--- src/rtl/bus_arbiter.sv ---
// ---------------------------------------------------------------------------
// bus_arbiter
//   Two-master / one-slave arbiter for the system memory bus. One transaction
//   is in flight at a time: the winning master's command fields are latched
//   onto the shared bus, a one-cycle command pulse goes to the slave, and the
//   slave's completion (or a timeout) is returned only to the owning master.
//   Contention is resolved round-robin: after every response the other master
//   gets priority. Master 0 wins the first contention after reset.
//
// Parameters
//   TIMEOUT_CYCLES : WAIT cycles without i_bus_DV before abort (>= 2)
//   CNT_W          : timeout counter width (>= clog2(TIMEOUT_CYCLES+1))
//
// Ports
//   i_clk, i_rst          : clock, asynchronous active-high reset
//   i_mX_req              : level request, held until o_mX_DV
//   i_mX_address/data     : command address / write data
//   i_mX_bhw              : byte/half/word select
//   i_mX_write_notread    : 1 = write
//   o_mX_data/DV/err      : response data, one-cycle pulse, timeout flag
//   o_bus_*               : command to the slave, o_bus_DV is the pulse
//   i_bus_data/DV         : slave read data and completion pulse
//   o_owner               : current or last bus owner
// ---------------------------------------------------------------------------
module bus_arbiter #(
    parameter int TIMEOUT_CYCLES = 1024,
    parameter int CNT_W          = 11
) (
    input  logic        i_clk,
    input  logic        i_rst,
    input  logic        i_m0_req,
    input  logic [31:0] i_m0_address,
    input  logic [31:0] i_m0_data,
    input  logic [2:0]  i_m0_bhw,
    input  logic        i_m0_write_notread,
    output logic [31:0] o_m0_data,
    output logic        o_m0_DV,
    output logic        o_m0_err,
    input  logic        i_m1_req,
    input  logic [31:0] i_m1_address,
    input  logic [31:0] i_m1_data,
    input  logic [2:0]  i_m1_bhw,
    input  logic        i_m1_write_notread,
    output logic [31:0] o_m1_data,
    output logic        o_m1_DV,
    output logic        o_m1_err,
    output logic [31:0] o_bus_address,
    output logic [31:0] o_bus_data,
    output logic [2:0]  o_bus_bhw,
    output logic        o_bus_write_notread,
    output logic        o_bus_DV,
    input  logic [31:0] i_bus_data,
    input  logic        i_bus_DV,
    output logic        o_owner
);

    typedef enum logic [1:0] {IDLE, ISSUE, WAIT, RESP} state_t;

    localparam logic [CNT_W-1:0] CNT_LAST = CNT_W'(TIMEOUT_CYCLES - 1);

    state_t           state;
    logic             prio;      // master preferred when both request
    logic [CNT_W-1:0] cnt;       // WAIT cycles elapsed in this transaction

    logic             grant;
    logic             resp_done;
    logic             resp_err;
    logic [31:0]      resp_data;

    // Master 1 wins if it is the only requester, or both request and it has priority.
    assign grant     = i_m1_req & (~i_m0_req | prio);

    // A completion on the last timeout cycle still counts as success.
    assign resp_done = i_bus_DV | (cnt == CNT_LAST);
    assign resp_err  = ~i_bus_DV;
    assign resp_data = i_bus_DV ? i_bus_data : 32'd0;

    always_ff @(posedge i_clk or posedge i_rst) begin
        if (i_rst) begin
            state               <= IDLE;
            prio                <= 1'b0;
            cnt                 <= '0;
            o_owner             <= 1'b0;
            o_bus_address       <= 32'd0;
            o_bus_data          <= 32'd0;
            o_bus_bhw           <= 3'd0;
            o_bus_write_notread <= 1'b0;
            o_bus_DV            <= 1'b0;
            o_m0_data           <= 32'd0;
            o_m0_DV             <= 1'b0;
            o_m0_err            <= 1'b0;
            o_m1_data           <= 32'd0;
            o_m1_DV             <= 1'b0;
            o_m1_err            <= 1'b0;
        end else begin
            // Pulses and the error flag last a single cycle unless re-set below.
            o_bus_DV <= 1'b0;
            o_m0_DV  <= 1'b0;
            o_m0_err <= 1'b0;
            o_m1_DV  <= 1'b0;
            o_m1_err <= 1'b0;

            case (state)
                // IDLE: sample requests and latch the winner's command
                IDLE: begin
                    if (i_m0_req || i_m1_req) begin
                        o_owner             <= grant;
                        o_bus_address       <= grant ? i_m1_address       : i_m0_address;
                        o_bus_data          <= grant ? i_m1_data          : i_m0_data;
                        o_bus_bhw           <= grant ? i_m1_bhw           : i_m0_bhw;
                        o_bus_write_notread <= grant ? i_m1_write_notread : i_m0_write_notread;
                        o_bus_DV            <= 1'b1;
                        state               <= ISSUE;
                    end
                end

                // ISSUE: command pulse is on the bus this cycle
                ISSUE: begin
                    cnt   <= '0;
                    state <= WAIT;
                end

                // WAIT: hold the command until completion or timeout
                WAIT: begin
                    if (resp_done) begin
                        state <= RESP;
                        if (o_owner) begin
                            o_m1_DV   <= 1'b1;
                            o_m1_data <= resp_data;
                            o_m1_err  <= resp_err;
                        end else begin
                            o_m0_DV   <= 1'b1;
                            o_m0_data <= resp_data;
                            o_m0_err  <= resp_err;
                        end
                    end else begin
                        cnt <= cnt + 1'b1;
                    end
                end

                // RESP: response pulse visible to the owner; hand priority over
                RESP: begin
                    cnt   <= '0;
                    prio  <= ~o_owner;
                    state <= IDLE;
                end

                default: state <= IDLE;
            endcase
        end
    end

endmodule

--- config.mk ---
export PLATFORM = asap7
export DESIGN_NAME = bus_arbiter
export DESIGN_NICKNAME = d
export VERILOG_FILES = /design/src/rtl/bus_arbiter.sv
export SDC_FILE = /design/constraint.sdc
export NUM_CORES = 1
export LEC_CHECK = 0
export ABC_AREA = 0
export BUFFER_PORTS_ARGS = -buffer_cell BUFx2_ASAP7_75t_R
export CAP_MARGIN = 20
export CORE_UTILIZATION = 55
export CORNER = TC
export CTS_BUF_LIST = BUFx4_ASAP7_75t_R BUFx8_ASAP7_75t_R
export DETAILED_ROUTE_END_ITERATION = 8
export PLACE_DENSITY = 0.86
export SLEW_MARGIN = 20
export SYNTH_ARGS = -nofsm -noshare
export SYNTH_HDL_FRONTEND = slang
export SYNTH_SLANG_ARGS = --single-unit
--- constraint.sdc ---
# times in ps, capacitances in fF
create_clock -name i_clk -period 1020 [get_ports i_clk]
set_input_delay 102 -clock i_clk [delete_from_list [all_inputs] [get_ports i_clk]]
set_output_delay 102 -clock i_clk [all_outputs]
set_load 5 [all_outputs]
== After elaboration in Yosys (flattened, before gate mapping) ==
Cells that the tools add are included.
Storage, ports and cells
  register bits after elaboration: 152
  bits of input ports: 173
  output and inout bits: 138
  word-level logic and storage cells: 62
Operators by class
  add/sub/neg operators: 1
  equality and inequality tests: 7
  multiplexer cells: 24
  bitwise logic cells: 6
  reductions and logical operators: 9
Operators by type and width (count)
  $mux 32: 3
  $pmux 11 s2: 1
  $mux 1: 15
  $add 11x1->11 const B: 1
  $eq 11x10->1 const B: 1
  $mux 11: 1
  $pmux 2 s4: 1
  $ne 2x2->1 const B: 3
  $reduce_and 2->1: 3
  $reduce_and 3->1: 2
  $eq 2x2->1 const B: 2
  $mux 2: 2
  $mux 3: 1
  $not 1->1: 3
  $eq 2x1->1 const B: 1
  $logic_not 2->1: 1
  $or 1x1->1: 2
  $reduce_bool 2->1: 1
  $reduce_or 2->1: 1
  $and 1x1->1: 1
  $logic_or 1x1->1: 1

== Logic depth before layout (Yosys ltp) ==
Gate-level depths: netlist (run 1).
  word-level depth: 4
  gate-level depth with buffers: 6
  gate-level depth less buffers: 4

== Least setup slack after synthesis (run 1) ==
Ideal clock, no wire load.
  kind: register -> register
  from: reg cnt[5]
  to: reg o_m0_data[0]
  data arrival time: 287.1 ps
  slack: 724.2 ps
  stages on the path, launching flop included: 6
  path buffers: 1
  clock period less this slack: 295.8 ps
  cells stage by stage: DFFASRHQNx1 -> OR5x1 -> OR5x1 -> AO21x2 -> BUFx6f -> AO32x1
Between the ends
  word-level cells in the longest chain between the ends: 3
RTL lines
  from (decl): RTL line 63  | logic [CNT_W-1:0] cnt;
  from (signal assigned): RTL line 137  | cnt <= cnt + 1'b1;
  $eq 11x10->1: RTL line 74  | assign resp_done = i_bus_DV | (cnt == CNT_LAST);
  $or 1x1->1: RTL line 74
  $reduce_and 3->1 (no line)
  to (signal assigned): RTL line 133  | o_m0_data <= resp_data;
  to (decl): RTL line 36  | output logic [31:0] o_m0_data,
No other way between the ends.
A chain may end at the register's enable or synchronous reset.

== Worst setup path after layout (run 1) ==
  from: reg state[0]
  to: reg o_bus_address[0]
Between the ends
  word-level cells in the longest chain between the ends: 2
RTL lines
  from (decl): RTL line 61  | state_t state;
  from (signal assigned): RTL line 80  | state <= IDLE;
  from (signal assigned): RTL line 113  | state <= ISSUE;
  from (signal assigned): RTL line 120  | state <= WAIT;
  $logic_not 2->1: RTL line 103  | case (state)
  $reduce_and 2->1 (no line)
  to (signal assigned): RTL line 108  | o_bus_address <= grant ? i_m1_address : i_m0_address;
  to (decl): RTL line 47  | output logic [31:0] o_bus_address,
No other way between the ends.

==> run_results.csv, run 1 <==
group,metric,value,unit
status,status,"completed",
detailed_routing,first_iter_violations,311,
synthesis,synth-seq-cells,152,
setup_path,startpoint_type,"register",
detailed_routing,vias_per_cell,6.64,
detailed_routing,drt_wl_total,2.70,mm
cts,cts_max_level,4,
setup_path,worst_ep_required_time,1080,ps
timing,setup_viol,0,
job,maxCapViolations,0,
die,start_util,55.9,%
final_layout,num-fill-cells,1014,
grt,grt_pass1_wl,4.17,mm
cts,postCtsHoldBufs,0,
timing,setup_ws,615,ps
grt,grt_max_degree,101,
grt,track_usage,12.1,%
place,dp_hpwl,1.98,mm
cts,insertion_delay,82,ps
cts,cts_inserted_buffers,17,
place,routabilityCongestion,0.577,
cts,cts_max_path_buffers,2,
place,placed_area,144,um2
synthesis,synth_area,116,um2
final_layout,multi_input_area,47.1,um2
setup_path,end_kind,"register",
timing,rsz0062_at_grt,"no",
cts,cts_tree,"done",
die,die_y,16.5,um
final_layout,fin_area,151,um2
timing,fin_crit,405,ps
timing,fin_crit_sh,39.7,%
setup_path,cp.arrival,465,ps
timing,worst_pin_slew,295,ps
power_and_ir_drop,ir_drop,2.11,mV
final_layout,fin_nets,1375,
timing,slew_headroom,7.83,%
final_layout,area_growth,30.4,%
cts,clock_sinks,152,
timing,setup_tns,0,ps
die,num_rows,53,
synthesis,yosys_warnings,1,
power_and_ir_drop,leakagePower,94.9,nW
place,pre_cts_ws,597,ps
detailed_routing,num_vias,8773,
timing,maxSlewViolCount,0,
setup_path,critPathKind,"reg2reg",
timing,hold_violations,0,
place,io_buffers,310,
detailed_routing,dr.pass1.iters,4,
final_layout,layout-drive-gt1-share,46.6,%
grt,first_global_vias,8357,
synthesis,synth.distinct_cells,25,
detailed_routing,drcViolationCount,0,
final_layout,num_antenna_cells,0,
power_and_ir_drop,powerDensity,6560,nW/um2
die,core,207,um2
die,ios,311,
cts,cts.repair.resized,0,
worst_hold_path,hp-class,"in2reg",
timing,fin_skew,7.00,ps
final_layout,ff_latch_area,57.6,um2
synthesis,ys_seq_area_share,49.7,%
setup_path,crit_fanout,100,
cts,cts-root-buf,"BUFx4",
detailed_routing,ant_nets,0,
synthesis,syn_area_per_cell,0.151,um2
timing,timing.fmax,2470,MHz
cts,cts.clk_slew.worst_paths,19,ps
die,die_area,273,um2
grt,grt_overflow_total,0,
synthesis,synthCells,767,
detailed_routing,routedWlPerCell,2.04,um
cts,cts_setup_buffers,0,
die,fp.dieW,16.5,um
cell usage in the layout (no fill, tap or decap), types with 3 or more instances in the layout:
master	count
BUFx2	310
INVx1	158
DFFASRHQNx1	152
TIEHIx1	152
AND2x2	142
NAND2x1	70
AO32x1	69
OA31x2	68
BUFx8	16
AND3x1	10
AO21x1	7
OR3x1	6
OR4x1	5
OR5x1	4
AND4x1	4
CKINVDCx6p67	4
AO21x2	3
AO221x1	3
NOR2x1	3
INVx4	3
CKINVDCx5p33	3
BUFx3	3
power breakdown:
| part | switching, mW | internal (mW) |
|---|---|---|
| clock | 0.0777 | 0.0643 |
| combinational | 0.304 | 0.214 |
| sequential | 0.0476 | 0.284 |
| total | 0.429 | 0.563 |
cell type report:
type	instances	share of cell area, %
inverter	159	4.63
tap	106	2.05
tie	152	4.40
sequential	152	38.1
clock inverter	15	2.06
clock buffer	17	1.92
multi-input combinational	404	31.2
timing repair buffer	316	15.7
metrics by stage:
step | total power, mW | hold slack [ps] | std cells | utilization [%]
after floorplan | 0.732 | 70.1 | 918 | -
after CTS | 0.992 | 42.0 | 1319 | 72.7
after global routing | 1.02 | 38.8 | 1321 | 73.0
after global placement | 0.844 | 67.8 | 1287 | 69.8
after detailed placement | 0.852 | 68.0 | 1287 | 69.8
final | 0.992 | 42.7 | 1321 | 73.0
cells in the mapped netlist:
master | count | share of area [%]
AND3x1 | 10 | 0.76
OR2x2 | 2 | 0.15
AO32x1 | 69 | 6.9
OA31x2 | 68 | 13
TIEHIx1 | 1 | 0.038
OA211x2 | 1 | 0.10
BUFx6f | 6 | 0.76
INVx1 | 159 | 6.0
AND4x1 | 4 | 0.35
AOI21x1 | 2 | 0.20
AO21x2 | 2 | 0.18
OAI22x1 | 1 | 0.13
OR3x1 | 6 | 0.45
BUFx2 | 45 | 2.8
NAND2x1 | 70 | 5.3
NOR3x1 | 1 | 0.14
AND2x2 | 142 | 11
XOR2x2 | 1 | 0.14
DFFASRHQNx1 | 152 | 50
AO21x1 | 8 | 0.60
OR4x1 | 5 | 0.44
NOR2x1 | 3 | 0.23
OR5x1 | 4 | 0.40
OAI21x1 | 2 | 0.20
AO221x1 | 3 | 0.38
metal layers:
layer	wire (um)	vias up	GRT usage (%)
M5	239	0	6.50
M7	0	-	0
M2	779	4489	25.8
M6	0	0	0
M4	464	193	5.67
M3	1210	855	22.2
M1	-	3236	-
critical path, cell delays in order, from the launching register on:
cell,delay (ps)
DFFASRHQNx1,109
AND2x2,48
OAI21x1,14
BUFx6f,54
OA31x2,78
final timing paths:
check,start,end,slack (ps),cells past startpoint
setup / recovery,state[0]$_DFFE_PP0P_,o_bus_address[0]$_DFFE_PP0P_,615,4
hold / removal,i_bus_data[21],o_m1_data[21]$_DFFE_PP0P_,43,2
setup reg to reg,state[0]$_DFFE_PP0P_,o_bus_address[0]$_DFFE_PP0P_,615,4
hold reg to reg,o_m1_data[25]$_DFFE_PP0P_,o_m1_data[25]$_DFFE_PP0P_,67,2
max in group asynchronous,i_rst,o_m1_data[13]$_DFFE_PP0P_,774,3
min in group asynchronous,i_rst,o_m0_data[11]$_DFFE_PP0P_,59,2
kinds of logic (layout without fill, tap and decap cells):
group | after synthesis | in the layout | synth area share, %
compound gates | 156 | 156 | 21.6
xor+xnor | 1 | 1 | 0.138
other cells | 1 | 152 | 0.0378
flops | 152 | 152 | 49.7
simple gates | 247 | 247 | 18.9
buf+inv | 210 | 507 | 9.59
flip-flops by register name, summed over array words and instances (netlist names), 2 cells and up:
register	cells
o_bus_data	32
o_bus_bhw	3
o_m1_data	32
cnt	11
o_m0_data	32
state	2
o_bus_address	32
Power figures use the tool's default switching activity.
==> run 2: changes to the inputs <==
Settings changed: CORE_UTILIZATION 55 to 53, PLACE_DENSITY 0.86 to 0.84.
Clock period 1020 ps to 380 ps, I/O delays scaled along.
==> run 2 against run 1 <==
  * Sequential share of layout area down 3.5 points
  * Non-clock buffer count up 211
  * Register-to-register slack worse by 580 ps
  * Global-route usage up 1.4 points
  * Power rose to 2.9 times the previous value
  * Clock skew down 2.4 ps
  * Largest power group unchanged
==> run_results.csv, run 2 (same netlist as run 1, synthesis figures left out) <==
group,metric,value,unit
status,status,"completed",
detailed_routing,vias_per_cell,6.50,
timing,maxSlewViolCount,0,
detailed_routing,first_iter_violations,275,
cts,cts_tree,"done",
die,die_y,16.8,um
final_layout,final_util,77.4,%
worst_hold_path,hp-class,"in2async",
detailed_routing,drt_wl_total,3.14,mm
setup_path,end_kind,"register",
setup_path,critPathKind,"reg2reg",
setup_path,rr_worst_depth,4,
detailed_routing,m2_length,903,um
cts,clock_sinks,152,
grt,grt_max_degree,75,
setup_path,cp.arrival,419,ps
place,dp_hpwl,2.07,mm
grt,track_usage,13.5,%
setup_path,slowest_stage,"DFFASRHQNx1",
final_layout,area_growth,43.6,%
timing,worst_pin_slew,208,ps
cts,cts_max_path_buffers,2,
power_and_ir_drop,powerDensity,17300,nW/um2
cts,cts.clk_slew.worst_paths,19,ps
setup_path,path_buf_inv,0,
detailed_routing,num_vias,9965,
cts,insertion_delay,79,ps
place,routabilityCongestion,0.587,
detailed_routing,dr.pass1.iters,4,
power_and_ir_drop,fin_total_pwr,2.88,mW
setup_path,crit_top_cell,"OR5x1",
timing,timing.fmax,2880,MHz
place,io_buffers,310,
die,num_rows,54,
setup_path,startpoint_type,"register",
grt,first_global_vias,9736,
final_layout,layout_commonest_cell,"BUFx2",
setup_path,worst_ep_required_time,451,ps
job,maxCapViolations,0,
die,fp.dieW,16.8,um
timing,setup_tns,0,ps
final_layout,fin_nets,1586,
timing,hold_violations,0,
timing,slew_headroom,34.8,%
detailed_routing,wl_m3,1.57,mm
cts,cts-root-buf,"BUFx4",
setup_path,reg2reg_slack,32,ps
die,ios,311,
final_layout,layout_common_cells,"516 x BUFx2, 158 x INVx1, 152 x DFFASRHQNx1, 152 x TIEHIx1, 142 x AND2x2",
detailed_routing,routedWlPerCell,2.05,um
setup_path,max_stage_delay,76,ps
cts,cts_inserted_buffers,17,
timing,fin_crit,348,ps
final_layout,layout-drive-gt1-share,54.5,%
cts,cts_max_level,4,
setup_path,crit_fanout,33,
setup_path,worstPathCellList,"OR5x1 > OR5x1 > AO21x2 > AO32x1",
final_layout,num-fill-cells,873,
setup_path,crit_family,"simple AND/OR/NAND/NOR gates",
timing,setup_viol,0,
grt,grt_pass1_wl,4.88,mm
setup_path,rr_startpoint,"cnt[5]$_DFFE_PP0P_",
die,start_util,53.9,%
timing,setup_ws,32.3,ps
timing,rsz0062_at_grt,"no",
timing,fin_crit_sh,91.5,%
timing,fin_skew,4.63,ps
power_and_ir_drop,ir_drop,5.88,mV
detailed_routing,m4RoutedLength,474,um
place,pre_cts_ws,48.9,ps
die,core,215,um2
setup_path,timing.rr.end,"o_m1_data[12]$_DFFE_PP0P_",
die,die_area,282,um2
final_layout,num_antenna_cells,0,
power_and_ir_drop,leakagePower,110,nW
grt,grt_overflow_total,0,
detailed_routing,drcViolationCount,0,
detailed_routing,ant_nets,0,
[run 2: cell types whose count changed in the layout (fill, tap and decap cells not counted)]
cell          before  now
BUFx8             16   19
BUFx16f            2    0
BUFx10             0    2
INVx5              1    2
INVx8              1    0
BUFx2            310  516
BUFx3              3    5
BUFx6f             1    4
INVx3              2    1
INVx6              1    2
CKINVDCx6p67       4    2
INVx2              1    0
[run 2: worst max-delay path by stage]
| stage | endpoint | startpoint | slack [ps] | cells past startpoint |
|---|---|---|---|---|
| finish | o_m1_data[12]$_DFFE_PP0P_ | cnt[5]$_DFFE_PP0P_ | 32 | 4 |
| global route | o_m0_data[10]$_DFFE_PP0P_ | cnt[5]$_DFFE_PP0P_ | 27 | 4 |
| CTS | o_m0_data[10]$_DFFE_PP0P_ | cnt[5]$_DFFE_PP0P_ | 42 | 4 |
| detailed placement | o_m0_data[10]$_DFFE_PP0P_ | cnt[5]$_DFFE_PP0P_ | 49 | 4 |
| global placement | o_m0_data[9]$_DFFE_PP0P_ | cnt[5]$_DFFE_PP0P_ | 53 | 4 |
| floorplan | o_m0_data[0]$_DFFE_PP0P_ | cnt[5]$_DFFE_PP0P_ | 84 | 5 |
[run 2: area by class of cell]
cell class              instances  area [um2]  share of cell area (%)
clock buffers                  20        3.43                    2.06
clock inverters                12        2.35                    1.41
inverters                     159        7.00                    4.21
multi-input cells             404        47.1                    28.3
flip-flops and latches        152        57.6                    34.6
well taps                     108        3.15                    1.89
tie cells                     152        6.65                    4.00
repair buffers                527        39.0                    23.5
[run 2: stage by stage]
step | hold slack, ps | cells | cell area, um2
floorplan | 48.1 | 918 | 122
global placement | 66.9 | 1296 | 146
detailed placement | 67.0 | 1296 | 146
CTS | 0.205 | 1528 | 166
global route | 10.7 | 1534 | 166
finish | 14.0 | 1534 | 166
[run 2: report_power, final]
group | total, mW | switching (mW) | leakage (nW) | internal, mW
clock network | 0.394 | 0.201 | 6.28 | 0.193
logic | 1.60 | 0.891 | 77.4 | 0.707
registers | 0.885 | 0.122 | 26.4 | 0.763
total | 2.88 | 1.21 | 110 | 1.66
[run 2: repair_timing]
action	4_1_cts	5_1_grt
hold buffers	200	6
gates resized for setup	0	0
hold endpoints to repair	178	8
setup buffers	0	0
[run 2: worst reg2reg max path, delay by kind of cell, from the launching register on]
family           cells  stage delay, ps
flip-flops           1              76
AND/OR/NAND/NOR      2             134
AO/OA/AOI/OAI        2             130
[run 2: metal layers]
metal	vias to the layer above	part of all wire (%)	track usage [%]
M5	2	6.2	5.57
M6	0	0	0
M3	937	50	27.4
M7	-	0	0
M1	3658	-	-
M4	178	15	5.44
M2	5190	29	27.9
==> run 3: changes to the inputs <==
Settings changed: CAP_MARGIN 20 to 0, GPL_TIMING_DRIVEN set to 0.
==> run 3 against run 2 <==
  * Combinational power grew 2%
  * Die area is the same
  * Global-route usage grew 0.25 points
  * Setup slack gained 16 ps
  * Critical path type unchanged
  * Largest power group unchanged
==> run_results.csv, run 3 (same netlist as run 1, synthesis figures left out) <==
group,metric,value,unit
die,num_rows,54,
final_layout,area_growth,47.6,%
final_layout,fin_area,171,um2
detailed_routing,dr.pass1.iters,4,
timing,maxSlewViolCount,0,
setup_path,rr_worst_depth,5,
final_layout,layout-drive-gt1-share,55.7,%
timing,holdWs,12.3,ps
detailed_routing,routedWlPerCell,2.05,um
setup_path,reg2reg_slack,48,ps
cts,cts_setup_buffers,0,
place,routabilityCongestion,0.580,
cts,clock_sinks,152,
timing,fin_skew,6.32,ps
grt,grt_pass1_wl,4.94,mm
place,io_buffers,310,
setup_path,startpoint_type,"register",
timing,worst_pin_slew,97.6,ps
cts,cts_max_path_buffers,2,
setup_path,end_kind,"register",
power_and_ir_drop,leakagePower,116,nW
final_layout,fin_nets,1628,
setup_path,cp.arrival,404,ps
grt,grt_max_degree,49,
timing,setup_viol,0,
detailed_routing,drcViolationCount,0,
timing,slew_headroom,69.5,%
die,fp.dieW,16.8,um
job,maxCapViolations,0,
setup_path,rr_startpoint,"cnt[5]$_DFFE_PP0P_",
timing,hold_violations,0,
die,ios,311,
timing,setup_ws,48.3,ps
cts,insertion_delay,81,ps
power_and_ir_drop,ir_drop,6.25,mV
cts,cts.clk_slew.worst_paths,23,ps
die,die_y,16.8,um
detailed_routing,vias_per_cell,6.52,
cts,cts_tree,"done",
timing,fin_crit,332,ps
place,dp_cells,1339,
timing,timing.fmax,3010,MHz
grt,track_usage,13.7,%
setup_path,crit_start,"cnt[5]$_DFFE_PP0P_",
setup_path,critPathKind,"reg2reg",
grt,grt_overflow_total,0,
final_layout,layout_common_cells,"560 x BUFx2, 158 x INVx1, 152 x DFFASRHQNx1, 152 x TIEHIx1, 142 x AND2x2",
timing,fin_crit_sh,87.3,%
detailed_routing,ant_nets,0,
setup_path,crit_fanout,10,
cts,cts_max_level,4,
cts,cts-root-buf,"BUFx4",
setup_path,timing.rr.end,"o_m1_data[0]$_DFFE_PP0P_",
timing,setup_tns,0,ps
final_layout,num_antenna_cells,0,
power_and_ir_drop,powerDensity,17200,nW/um2
final_layout,layout_commonest_cell,"BUFx2",
cts,cts_inserted_buffers,17,
die,core,215,um2
place,pre_cts_ws,59.5,ps
timing,rsz0062_at_grt,"no",
setup_path,crit_end,"o_m1_data[0]$_DFFE_PP0P_",
detailed_routing,first_iter_violations,297,
final_layout,fin_cells,1576,
die,start_util,53.9,%
detailed_routing,drt_wl_total,3.24,mm
status,status,"completed",
worst_hold_path,hp-class,"in2reg",
die,die_area,282,um2
detailed_routing,num_vias,10300,
place,placed_area,149,um2
grt,first_global_vias,9639,
setup_path,worst_ep_required_time,452,ps
place,dp_hpwl,2.23,mm
-- run 3: changes by cell type in the layout (fill, tap and decap cells not counted), sizes merged --
cell,delta
BUF,+39
CKINVDC,+3
-- run 3: final cells by class --
type / count / area, um2
clock buffer: 17 / 2.90
tie: 152 / 6.65
fill: 832 / 44.0
multi-input combinational: 404 / 47.1
timing repair buffer: 518 / 38.7
tap: 108 / 3.15
clock inverter: 15 / 3.65
inverter: 159 / 7.01
buffer: 51 / 4.16
sequential: 152 / 57.6
-- run 3: worst min path at each step --
stage | depth (start not counted) | slack [ps] | startpoint | to
after floorplan | 1 | 48 | i_bus_data[30] | o_m0_data[30]$_DFFE_PP0P_
after global placement | 2 | 66 | i_bus_data[30] | o_m1_data[30]$_DFFE_PP0P_
after detailed placement | 2 | 56 | i_rst | o_m0_data[6]$_DFFE_PP0P_
after CTS | 3 | 0.02 | i_m1_data[13] | o_bus_data[13]$_DFFE_PP0P_
after global routing | 4 | 6 | i_m0_data[8] | o_bus_data[8]$_DFFE_PP0P_
final | 4 | 12 | i_m0_data[6] | o_bus_data[6]$_DFFE_PP0P_
-- run 3: worst max-delay path, stage by stage (launching register included) --
cell and delay (ps):
DFFASRHQNx1 78, OR5x1 67, OR5x1 70, AO21x2 44
BUFx6f 27, AO32x1 34
-- run 3: timing repair --
| action | in CTS | in global routing |
|---|---|---|
| resized for setup | 0 | 0 |
| hold buffers | 201 | 4 |
| hold endpoints to repair | 155 | 15 |
-- run 3: metrics by stage --
stage               total power [mW]  utilization (%)
floorplan                       1.96                -
global placement                2.32             69.0
detailed placement              2.33             69.5
CTS                             2.91             79.4
global route                    3.02             79.5
finish                          2.94             79.5
-- run 3: per-layer routing --
metal	wire length (um)	share of wire (%)	global-route usage, %
M2	926	29	27.9
M3	1620	50	28.4
M7	0	0	0
M6	0	0	0
M4	501	15	6.23
M5	185	5.7	4.90
-- run 3: where the power goes --
group          switching [mW]  total, mW  internal, mW
clock network           0.234      0.416         0.182
logic                   0.907       1.64         0.732
registers               0.123      0.885         0.762
total                    1.26       2.94          1.68
